### src/rtl/comp_pkg.sv
// Shared definitions for the bit-serial magnitude comparator.
//   state_t  : FSM encoding (IDLE/SCAN/DONE), also driven out on the debug port
//   RES_*    : one-hot result codes, ordered {aeb, agb, alb}
package comp_pkg;

  typedef enum logic [1:0] {
    IDLE = 2'd0,
    SCAN = 2'd1,
    DONE = 2'd2
  } state_t;

  localparam logic [2:0] RES_EQ = 3'b100;
  localparam logic [2:0] RES_GT = 3'b010;
  localparam logic [2:0] RES_LT = 3'b001;

endpackage

### src/rtl/comp1b3o.sv
// 1-bit three-output compare cell.
//   a, b : single operand bits
//   eq   : a == b
//   gt   : a > b  (a=1, b=0)
//   lt   : a < b  (a=0, b=1)
// Exactly one output is high for any input pair.
module comp1b3o (
  input  logic a,
  input  logic b,
  output logic eq,
  output logic gt,
  output logic lt
);

  assign eq = ~(a ^ b);
  assign gt = a & ~b;
  assign lt = ~a & b;

endmodule

### src/rtl/serial_mag_comp.sv
// Bit-serial unsigned magnitude comparator, MSB first, one bit per clock.
//   clk, rst            : clock, synchronous active-high reset
//   in_valid / in_ready : operand handshake; a and b captured when both high
//   a, b                : WIDTH-bit unsigned operands
//   out_valid/out_ready : result handshake; result held while out_valid=1
//   aeb, agb, alb       : registered one-hot result {a==b, a>b, a<b}
//   busy                : high in SCAN or DONE
//   dbg_state           : current FSM state (comp_pkg::state_t encoding)
// Handshake rule: a transfer happens on a rising edge where valid and ready
// are both high; a producer holds its data stable while valid is high and
// ready is low, and ready never depends on the same side's valid.
import comp_pkg::*;

module serial_mag_comp #(
  parameter int WIDTH      = 4,
  parameter bit EARLY_EXIT = 1'b1
) (
  input  logic             clk,
  input  logic             rst,
  input  logic             in_valid,
  output logic             in_ready,
  input  logic [WIDTH-1:0] a,
  input  logic [WIDTH-1:0] b,
  output logic             out_valid,
  input  logic             out_ready,
  output logic             aeb,
  output logic             agb,
  output logic             alb,
  output logic             busy,
  output logic [1:0]       dbg_state
);

  localparam int CW = (WIDTH > 1) ? $clog2(WIDTH) : 1;
  localparam logic [CW-1:0] CNT_LOAD = CW'(WIDTH - 1);

  state_t          state;
  logic [WIDTH-1:0] sa;
  logic [WIDTH-1:0] sb;
  logic [CW-1:0]   cnt;
  logic            diff_seen;
  logic [2:0]      diff_res;
  logic [2:0]      res;

  logic cell_eq, cell_gt, cell_lt;
  logic [2:0] cell_res;
  logic differ;

  comp1b3o u_cell (
    .a  (sa[WIDTH-1]),
    .b  (sb[WIDTH-1]),
    .eq (cell_eq),
    .gt (cell_gt),
    .lt (cell_lt)
  );

  // The cell outputs already form the one-hot result code for the current bit.
  assign cell_res = {cell_eq, cell_gt, cell_lt};
  assign differ   = (cell_res != RES_EQ);

  // Gated with rst so nothing is offered or reported busy during reset.
  assign in_ready  = (state == IDLE) && !rst;
  assign busy      = ((state == SCAN) || (state == DONE)) && !rst;
  assign dbg_state = state;
  assign {aeb, agb, alb} = res;

  always_ff @(posedge clk) begin
    if (rst) begin
      state     <= IDLE;
      sa        <= '0;
      sb        <= '0;
      cnt       <= '0;
      diff_seen <= 1'b0;
      diff_res  <= '0;
      res       <= '0;
      out_valid <= 1'b0;
    end else begin
      case (state)
        IDLE: begin
          if (in_valid && in_ready) begin
            sa        <= a;
            sb        <= b;
            cnt       <= CNT_LOAD;
            diff_seen <= 1'b0;
            diff_res  <= '0;
            state     <= SCAN;
          end
        end
        SCAN: begin
          if (differ && EARLY_EXIT) begin
            res       <= cell_res;
            out_valid <= 1'b1;
            state     <= DONE;
          end else begin
            sa  <= sa << 1;
            sb  <= sb << 1;
            cnt <= cnt - CW'(1);
            // Sticky: only the most significant difference decides the result.
            if (differ && !diff_seen) begin
              diff_seen <= 1'b1;
              diff_res  <= cell_res;
            end
            if (cnt == '0) begin
              // The last bit's own difference is not yet in the sticky flag,
              // so fall back to the live cell result (RES_EQ when equal).
              res       <= diff_seen ? diff_res : cell_res;
              out_valid <= 1'b1;
              state     <= DONE;
            end
          end
        end
        DONE: begin
          if (out_ready) begin
            out_valid <= 1'b0;
            state     <= IDLE;
          end
        end
        default: state <= IDLE;
      endcase
    end
  end

endmodule

### config.mk
export PLATFORM = ihp-sg13g2
export DESIGN_NAME = serial_mag_comp
export DESIGN_NICKNAME = d
export VERILOG_FILES = /design/src/rtl/comp_pkg.sv /design/src/rtl/comp1b3o.sv /design/src/rtl/serial_mag_comp.sv
export SDC_FILE = /design/constraint.sdc
export NUM_CORES = 1
export LEC_CHECK = 0
export BUFFER_PORTS_ARGS = -buffer_cell sg13g2_buf_4
export CORE_MARGIN = 25
export CORE_UTILIZATION = 30
export DETAILED_ROUTE_END_ITERATION = 6
export PLACE_DENSITY = 0.54
export SETUP_SLACK_MARGIN = 0.2
export SLEW_MARGIN = 10
export SYNTH_ARGS = -nofsm -noshare
export SYNTH_HDL_FRONTEND = slang
export SYNTH_SLANG_ARGS = --single-unit
### constraint.sdc
create_clock -name clk -period 1.52 [get_ports clk]
set_input_delay 0.228 -clock clk [delete_from_list [all_inputs] [get_ports clk]]
set_output_delay 0.228 -clock clk [all_outputs]
set_load 0.01 [all_outputs]
Word-level counts from Yosys, hierarchy flattened
Index checks and enable logic that the tools add are counted. Widths: inputs -> output; s select.

Memories: 0. Memory bits (read-only): 0. Logic and storage cells: 69. Output and inout bits: 8. Bits in writable memories: 0. Register bits: 20. Input port bits: 12. Latch bits: 0.

Muxes and demuxes: 29. Reductions and logical operators: 17. Order comparisons: 0. $mul: 0. Div/mod/pow operators: 0. Bitwise logic cells: 6. Shifts and indexed selects: 0. $add $sub $neg: 1. Equality and inequality tests: 8.

Operators with widths (count): $mux 3 (6); $mux 4 (4); $pmux 4 s2 (2); $mux 2 (6); $reduce_and 3->1 (3); $mux 1 (6); $pmux 2 s3 (1); $pmux 3 s2 (1); $reduce_bool 2->1 (3); $logic_and 1x1->1 (4); $logic_not 2->1 (2); $ne 2x1->1 const B (2); $ne 2x2->1 const B (2); $pmux 1 s2 (2); $pmux 2 s2 (1); $reduce_and 4->1 (1); $ne 3x2->1 const B (1); $ne 3x3->1 const B (1); $not 1->1 (3); $and 1x1->1 (2); $eq 2x1->1 const B (1); $eq 2x2->1 const B (1); $logic_not 1->1 (2); $reduce_and 2->1 (1); 3 further kinds (3).

Depth between registers and ports, before layout
Gate-level depths: netlist of the first run.

Depth after elaboration: 7. Gate-level depth with buffers: 6. Depth with buffers taken out: 4.

Cells and area by module
From an unflattened synthesis of the first run, not the netlist that was laid out.

Cells, all modules: 115. Area total of the unflattened synthesis: 1926.9 sq um.

By module, submodules not included: serial_mag_comp (cells an instance 112, times used 1, sequential area each 979.8 sq um, area each 1894.2 sq um); comp1b3o (cells an instance 3, times used 1, sequential area each 0.0 sq um, area each 32.7 sq um).

Worst setup path before layout of the first run
Ideal clock, no wire load.

Path type: input port to flip-flop. Start: input rst. End: register sa[3]. Path buffers: 2. Cell stages on the path: 6. Library setup time: 0.125 ns. Data arrival time: 0.852 ns. Required time: 1.395 ns. Path slack: 0.544 ns. Cell sequence: buf_8 -> nor3_2 -> a22oi_1 -> buf_4 -> nand2b_1 -> a21oi_2.

Word-level cells in the longest chain between the ends: 5.

RTL lines: start, declared (RTL line serial_mag_comp.sv:19) `input logic rst,`; $logic_not 1->1 (RTL line serial_mag_comp.sv:61) `assign in_ready = (state == IDLE) && !rst;`; $logic_and 1x1->1 (RTL line serial_mag_comp.sv:61); via in_ready (RTL line serial_mag_comp.sv:21) `output logic in_ready,`; $logic_and 1x1->1 (RTL line serial_mag_comp.sv:79) `if (in_valid && in_ready) begin`; $ne 2x1->1 (no source line); $reduce_and 3->1 (no source line); end signal, assigned (RTL line serial_mag_comp.sv:94) `sa <= sa << 1;`; end, declared (RTL line serial_mag_comp.sv:37) `logic [WIDTH-1:0] sa;`.

The timed path passes the listed nets, and every way through them passes these cells. A chain may end at the register's enable or synchronous reset.

Worst setup path in the final report of the first run
Start: register state[0] (netlist: dbg_state[0]). End: register sb[2].

Word-level cells in the longest chain between the ends: 5. Elaborated cells on any way between the ends: 9. Classes of those cells: eq/ne: 3; mux: 1; reduce/logical: 5.

RTL lines: start, declared (RTL line serial_mag_comp.sv:36) `state_t state;`; start signal, assigned (RTL line serial_mag_comp.sv:68) `state <= IDLE;`; start signal, assigned (RTL line serial_mag_comp.sv:85) `state <= SCAN;`; start signal, assigned (RTL line serial_mag_comp.sv:92) `state <= DONE;`; $logic_not 2->1 (RTL line serial_mag_comp.sv:61, serial_mag_comp.sv:77); $logic_and 1x1->1 (RTL line serial_mag_comp.sv:61); $logic_and 1x1->1 (RTL line serial_mag_comp.sv:79); $ne 2x1->1 (no source line); $reduce_and 3->1 (no source line); end signal, assigned (RTL line serial_mag_comp.sv:95) `sb <= sb << 1;`; end, declared (RTL line serial_mag_comp.sv:38) `logic [WIDTH-1:0] sb;`.

Several ways; a longest one is shown, not always the timed one.

==> run summary, run 1 <==
multi-input logic area: 762 um^2
Setup Fix Bufs, Post-CTS: 0
worst slew pin tran: 0.260 ns
RSZ-0062 raised after global routing: false
Mapped Avg Cell Area: 17.3 um^2
initial antenna violation count: 0
compound-cell area share of the yosys netlist: 13.7%
Via Count: 775
total grt overflow: 0
fillcell total: 381
number of CTS-inserted buffers: 5
root buffer cell: buf_4
clk slew on worst S/H paths: 0.04 ns
Metal3 WL: 1390 um
Tapcells: 0
Commonest cells post-synth: dfrbpq_1, a21oi_1, nand2_1
Synth area leaders: dfrbpq_1, a21oi_1, mux2_1
placed wire-length estimate: 2630 um
Die Area: 0.0164 mm^2
post-synthesis xor/xnor area fraction: 1.60%
register bit total from synthesis: 20
# resized after CTS: 0
Simple-Gate Fraction of Synth Area: 20.6%
Area after DPL: 0.00222 mm^2
Core Area: 0.00584 mm^2
wire per inst: 21.3 um
Max-slew headroom: 89.6%
Final setup viols: 0
chip height: 128 um
min Tclk post-route: 1.05 ns
status: completed
cell area after synthesis: 0.00182 mm^2
Synth Flop Type: dfrbpq_1
Vias/cell: 5.17
Max-Cap Viols: 0
largest net degree at the start of global routing: 9
diode count: 0
largest family of logic cells by synthesized area: simple AND/OR/NAND/NOR gates
cell taking the most area after synthesis: dfrbpq_1
row count: 20
worst-path maximum fanout: 8
Non-Filler Cell Area, Final: 0.00230 mm^2
Layout area overhead: 26.1%
WL final: 3200 um
Ys Warns: 1
mux cell area share after synthesis: 5.98%
Final #Nets: 164
Cell Pwr Density: 489 mW/mm^2
Post-CTS Hold Fix Bufs: 0
r2r setup slk: 0.47 ns
final RePlAce weighted congestion: 0.506
pins over their fanout limit: 0
LEAKAGE: 0.231 uW
fmax: 951 MHz
CP required: 1.58 ns
Critical Path AT: 1.11 ns
first-pass GRT wire length: 5170 um
Global Route Usage Sum: 3.01%
Starting Density: 31.1%
I/O Buffers: 19
CTS tree: built
area share of the largest cell type after synthesis: 53.8%
VDD IR max: 0.00216 V
CP endpoint kind: flip-flop
DRC: 0
sequential element share of the synthesized area: 53.8%
max-slew violation count: 0
Crit Path Category: flip-flop to flip-flop
wire length on Metal4: 44 um
skew final: 0.00172 ns
startpoint type of the worst setup path: flip-flop
Final Hold Vio Count: 0
synthesized instance count: 105
wl on Metal2: 1770 um
DR iter-0 viols: 45
count of different cell masters after synthesis: 24
IO Pins: 20
vias in the first global route: 829
Die W: 128 um
share of cells above drive strength 1: 18.0%
Tcrit/Tclk final: 69.2%
Pre-antenna DRT Iters: 4
Max Root-Sink Buffers: 2
later-pin clock latency in the skew report: 0.19 ns
count leader, synth: dfrbpq_1
final setup TNS: 0 ns
storage element area: 980 um^2
Clock Sinks: 20
htree depth: 2
DRT antenna net count: 0
worst min-delay path category: primary input to flip-flop
[routing by layer]
metal   part of all wire (%)  track usage [%]  vias up
Metal1                     -                -      445
Metal5                     0                0        -
Metal2                    55             7.36      325
Metal4                   1.4                0        0
Metal3                    43             4.96        5
[per-stage QoR]
stage,setup slack [ns],instances,util [%],power (uW),hold slack [ns]
floorplan,0.544,124,-,854,0.254
global placement,0.463,145,38.0,900,0.267
detailed placement,0.468,145,38.0,900,0.269
CTS,0.457,150,39.3,1140,0.228
global route,0.323,150,39.3,1180,0.234
finish,0.468,150,39.3,1120,0.239
[worst paths after layout]
path,startpoint,to,depth (start not counted)
max reg2reg,dbg_state[0]$_SDFFE_PP0P_,sb[2]$_SDFFE_PP0P_,5
max,dbg_state[0]$_SDFFE_PP0P_,sb[2]$_SDFFE_PP0P_,5
min,a[0],sa[0]$_SDFFE_PP0P_,3
min reg2reg,diff_res[1]$_SDFFE_PP0P_,diff_res[1]$_SDFFE_PP0P_,1
[logic make-up (layout without fill, tap and decap cells)]
family	Yosys count	after routing
compound gates	25	25
xor+xnor	2	2
buf+inv	7	33
flops	20	20
mux	6	6
other cells	1	20
simple gates	44	44
[layout by cell type, fill, tap and decap left out]
| master | n |
|---|---|
| a21oi_2 | 2 |
| a21o_1 | 1 |
| mux2_1 | 6 |
| xnor2_1 | 1 |
| and2_1 | 4 |
| buf_1 | 6 |
| nor3_1 | 4 |
| nor3_2 | 1 |
| buf_4 | 24 |
| nor2_1 | 7 |
| dfrbpq_1 | 20 |
| xor2_1 | 1 |
| tiehi | 20 |
| nor2b_1 | 4 |
| inv_1 | 3 |
| o21ai_1 | 4 |
| a21oi_1 | 14 |
| a22oi_1 | 4 |
| nand2_1 | 11 |
| or2_1 | 2 |
| nand2b_1 | 10 |
| nand4_1 | 1 |
[where the power goes]
part           total (uW)  internal, uW  switching (uW)
registers             763           747            15.7
clock network         231           121             110
logic                 128          67.2            60.7
total                1120           935             186
[flip-flops by register name (all words and copies together) (netlist names)]
register,count
cnt,2
res,3
out_valid,1
diff_seen,1
dbg_state,2
sb,4
diff_res,3
sa,4
[area by class of cell]
type | count | area share, %
Tie cell | 20 | 6.32
Timing Repair Buffer | 25 | 13.9
Multi-Input combinational cell | 77 | 33.2
Inverter | 3 | 0.711
Sequential cell | 20 | 42.7
Clock buffer | 5 | 3.16
[critical path, stage by stage (launching register included)]
cell,delay [ns]
dfrbpq_1,0.25
nor3_2,0.17
a22oi_1,0.15
buf_1,0.17
nand2b_1,0.11
a21oi_1,0.07
Power figures use the tool's default switching activity.
==> run 2: changes to the inputs <==
- ABC_AREA: not set -> 1
- PLACE_DENSITY: 0.54 -> 0.55
- clock period: 1.52 -> 0.9 ns (I/O delays scaled with it)
==> run 2 against run 1 <==
The run now ends with negative setup slack unresolved. Critical endpoint is now busy. Sequential power up 70%. Largest cell class unchanged. Global-route usage rose by 0.14 points. Setup slack got worse by 0.47 ns. Die area down 0.13%. Non-clock buffer count is 22 higher. First-iteration DRC count down 29%. Worst hold slack got worse by 0.14 ns. Register-to-register slack worse by 0.45 ns.
==> run summary, run 2 <==
LEAKAGE: 0.211 uW (was 0.231 uW)
Clock power frac: 20.7% (was 20.6%)
Commonest cells post-synth: nand2_1, dfrbpq_1, a21oi_1 (was dfrbpq_1, a21oi_1, nand2_1)
Starting Density: 31.1% (about the same)
total grt overflow: 0 (unchanged)
Slowest-stage cell, CP: dfrbpq_2 (was dfrbpq_1)
final RePlAce weighted congestion: 0.489 (was 0.506)
failing checks: negative setup slack
worst min-delay path category: primary input to flip-flop (unchanged)
Vias/cell: 4.91 (was 5.17)
Synth Flop Type: dfrbpq_1 (unchanged)
count of different cell masters after synthesis: 19 (was 24)
Die Area: 0.0163 mm^2 (was 0.0164 mm^2)
most frequent cells in the layout: buf_4, tiehi, buf_1, dfrbpq_1, nand2_1 (was buf_4, dfrbpq_1, tiehi, a21oi_1, nand2_1)
status: finished, violations left (was completed)
fmax: 1110 MHz
placed wire-length estimate: 2650 um (was 2630 um)
Critical Path AT: 0.77 ns (was 1.11 ns)
Via Count: 909 (was 775)
startpoint type of the worst setup path: flip-flop (unchanged)
Final #Nets: 197 (was 164)
Mapped Avg Cell Area: 15.8 um^2 (was 17.3 um^2)
Pre-antenna DRT Iters: 4 (unchanged)
Clock Sinks: 20 (unchanged)
CTS tree: built (unchanged)
DRC: 0 (unchanged)
Post-CTS Hold Fix Bufs: 0 (unchanged)
critical path's largest stage delay: 0.20 ns (was 0.25 ns)
Max-Cap Viols: 0 (unchanged)
count leader, synth: nand2_1 (was dfrbpq_1)
skew final: 0.00341 ns (was 0.00172 ns)
htree depth: 2 (unchanged)
largest net degree at the start of global routing: 9 (unchanged)
DRT antenna net count: 0 (unchanged)
Tcrit/Tclk final: 100%
Ys Warns: 1 (unchanged)
Global Route Usage Sum: 3.16% (was 3.01%)
Crit Path Category: flip-flop to output port (was flip-flop to flip-flop)
row count: 20 (unchanged)
Sw Pwr: 390 uW (was 186 uW)
DR iter-0 viols: 32 (was 45)
later-pin clock latency in the skew report: 0.19 ns (about the same)
storage element area: 987 um^2 (was 980 um^2)
Final Worst Setup Slack: -0.00424 ns (was 0.468 ns)
min Tclk post-route: 0.904 ns
Max Root-Sink Buffers: 2 (unchanged)
VDD IR max: 0.00980 V (was 0.00216 V)
multi-input logic area: 809 um^2 (was 762 um^2)
cell taking the most area after synthesis: dfrbpq_1 (unchanged)
Max-slew headroom: 91.9% (was 89.6%)
number of CTS-inserted buffers: 5 (unchanged)
Non-Filler Cell Area, Final: 0.00271 mm^2 (was 0.00230 mm^2)
wl on Metal2: 2120 um (was 1770 um)
initial antenna violation count: 0 (unchanged)
Placed Cells: 161 (was 145)
synthesized instance count: 115 (was 105)
chip height: 128 um (about the same)
RR Startpoint: dbg_state[0]$_SDFFE_PP0P_ (unchanged)
commonest non-fill, non-tap cell in the layout: buf_4 (unchanged)
Reg power frac: 62.4% (was 68.0%)
max-slew violation count: 0 (unchanged)
Final Hold Vio Count: 0 (unchanged)
clk slew on worst S/H paths: 0.04 ns (about the same)
wire length on Metal4: 118 um (was 44 um)
Int Pwr: 1700 uW (was 935 uW)
fillcell total: 362 (was 381)
pins over their fanout limit: 0 (unchanged)
cell area after synthesis: 0.00182 mm^2 (about the same)
Tapcells: 0 (unchanged)
Area after DPL: 0.00234 mm^2 (was 0.00222 mm^2)
CP endpoint kind: output port (was flip-flop)
Hold Crit Start: rst (was a[0])
dpl ws: 0.0235 ns (was 0.468 ns)
CP required: 0.76 ns (was 1.58 ns)
crit-path cells: buf_1, xnor2_1, nor2_1, buf_4 (was nor3_2, a22oi_1, buf_1, nand2b_1, a21oi_1)
worst slew pin tran: 0.203 ns (was 0.260 ns)
first-pass GRT wire length: 5610 um (was 5170 um)
RSZ-0062 raised after global routing: true (was false)
Layout area overhead: 49.3% (was 26.1%)
switch share: 18.7% (was 16.6%)
sequential element share of the synthesized area: 53.9% (was 53.8%)
Largest regs: sa (4), sb (4) (unchanged)
root buffer cell: buf_4 (unchanged)
Synth area leaders: dfrbpq_1, a21oi_1, nand2_1 (was dfrbpq_1, a21oi_1, mux2_1)
wire per inst: 19.3 um (was 21.3 um)
IO Pins: 20 (unchanged)
share of cells above drive strength 1: 36.2% (was 18.0%)
Cell Pwr Density: 770 mW/mm^2 (was 489 mW/mm^2)
start point of the critical path: dbg_state[0]$_SDFFE_PP0P_ (unchanged)
I/O Buffers: 19 (unchanged)
Logic pwr share: 16.9% (was 11.4%)
Final setup viols: 1 (was 0)
Core Area: 0.00584 mm^2 (unchanged)
WL final: 3580 um (was 3200 um)
area share of the largest cell type after synthesis: 53.9% (was 53.8%)
Die W: 128 um (about the same)
vias in the first global route: 948 (was 829)
diode count: 0 (unchanged)
Metal3 WL: 1340 um (was 1390 um)
worst-path maximum fanout: 3 (was 8)
non-filler cells, final: 185 (was 150)
register bit total from synthesis: 20 (unchanged)
run 2: changes by cell type after synthesis, moves of 5 or more:
cell,before,now
mux2_1,6,0
nor2_1,7,2
nand2b_1,10,1
nor2b_1,4,12
nand2_1,11,21
run 2: layout make-up:
class / count / area share, %
Sequential cell: 20 / 36.4
Tie cell: 20 / 5.35
Multi-Input combinational cell: 81 / 29.9
Inverter: 10 / 2.81
Timing Repair Buffer: 47 / 22.4
Clock buffer: 7 / 3.21
run 2: per-stage QoR:
step | utilization, % | power (uW) | hold WS (ns) | TNS, ns
global route | 46.4 | 2180 | 0.0878 | -0.561
CTS | 45.2 | 2090 | 0.0903 | 0
global placement | 40.1 | 1580 | 0.276 | 0
detailed placement | 40.1 | 1590 | 0.278 | 0
finish | 46.4 | 2090 | 0.0977 | -0.00424
floorplan | - | 1480 | 0.194 | 0
run 2: power by group through the flow:
stage	registers, uW	clock network, uW	logic [uW]
floorplan	1320	0	161
detailed placement	1320	0	268
global route	1310	484	388
finish	1300	432	353
CTS	1300	451	334
global placement	1320	0	265
run 2: metal layers:
layer	up-vias	share of wire (%)	track usage (%)
Metal2	379	59	8.31
Metal4	0	3.3	0.290
Metal3	16	37	4.52
Metal1	514	-	-
Metal5	-	0	0
run 2: worst paths after layout:
path                         endpoint  slack (ns)  cells after the start
max                              busy      -0.004                      4
min               res[2]$_SDFFE_PP0P_         0.1                      2
max reg2reg    out_valid$_SDFFE_PP0P_        0.02                      8
min reg2reg  diff_res[1]$_SDFFE_PP0P_        0.29                      1
run 2: critical path: cells and delay by family, from the launching register on:
kind	cells	cell delay (ns)
simple gates	1	0.07
xor+xnor	1	0.11
flops	1	0.20
buf+inv	2	0.20
run 2: logic make-up (layout without fill, tap and decap cells):
kind of cell | count (synthesis) | count (layout) | synth area share, %
simple gates | 53 | 53 | 25.7
compound gates | 26 | 26 | 13.0
flops | 20 | 20 | 53.9
buf+inv | 13 | 64 | 5.39
xor+xnor | 2 | 2 | 1.60
other cells | 1 | 20 | 0.400
run 2: timing repair:
| action | in CTS | in global routing |
|---|---|---|
| gates resized for setup | 19 | 7 |
| pin swaps | 11 | 11 |
| endpoints found under the setup margin | 22 | 24 |
| setup buffers | 13 | 4 |
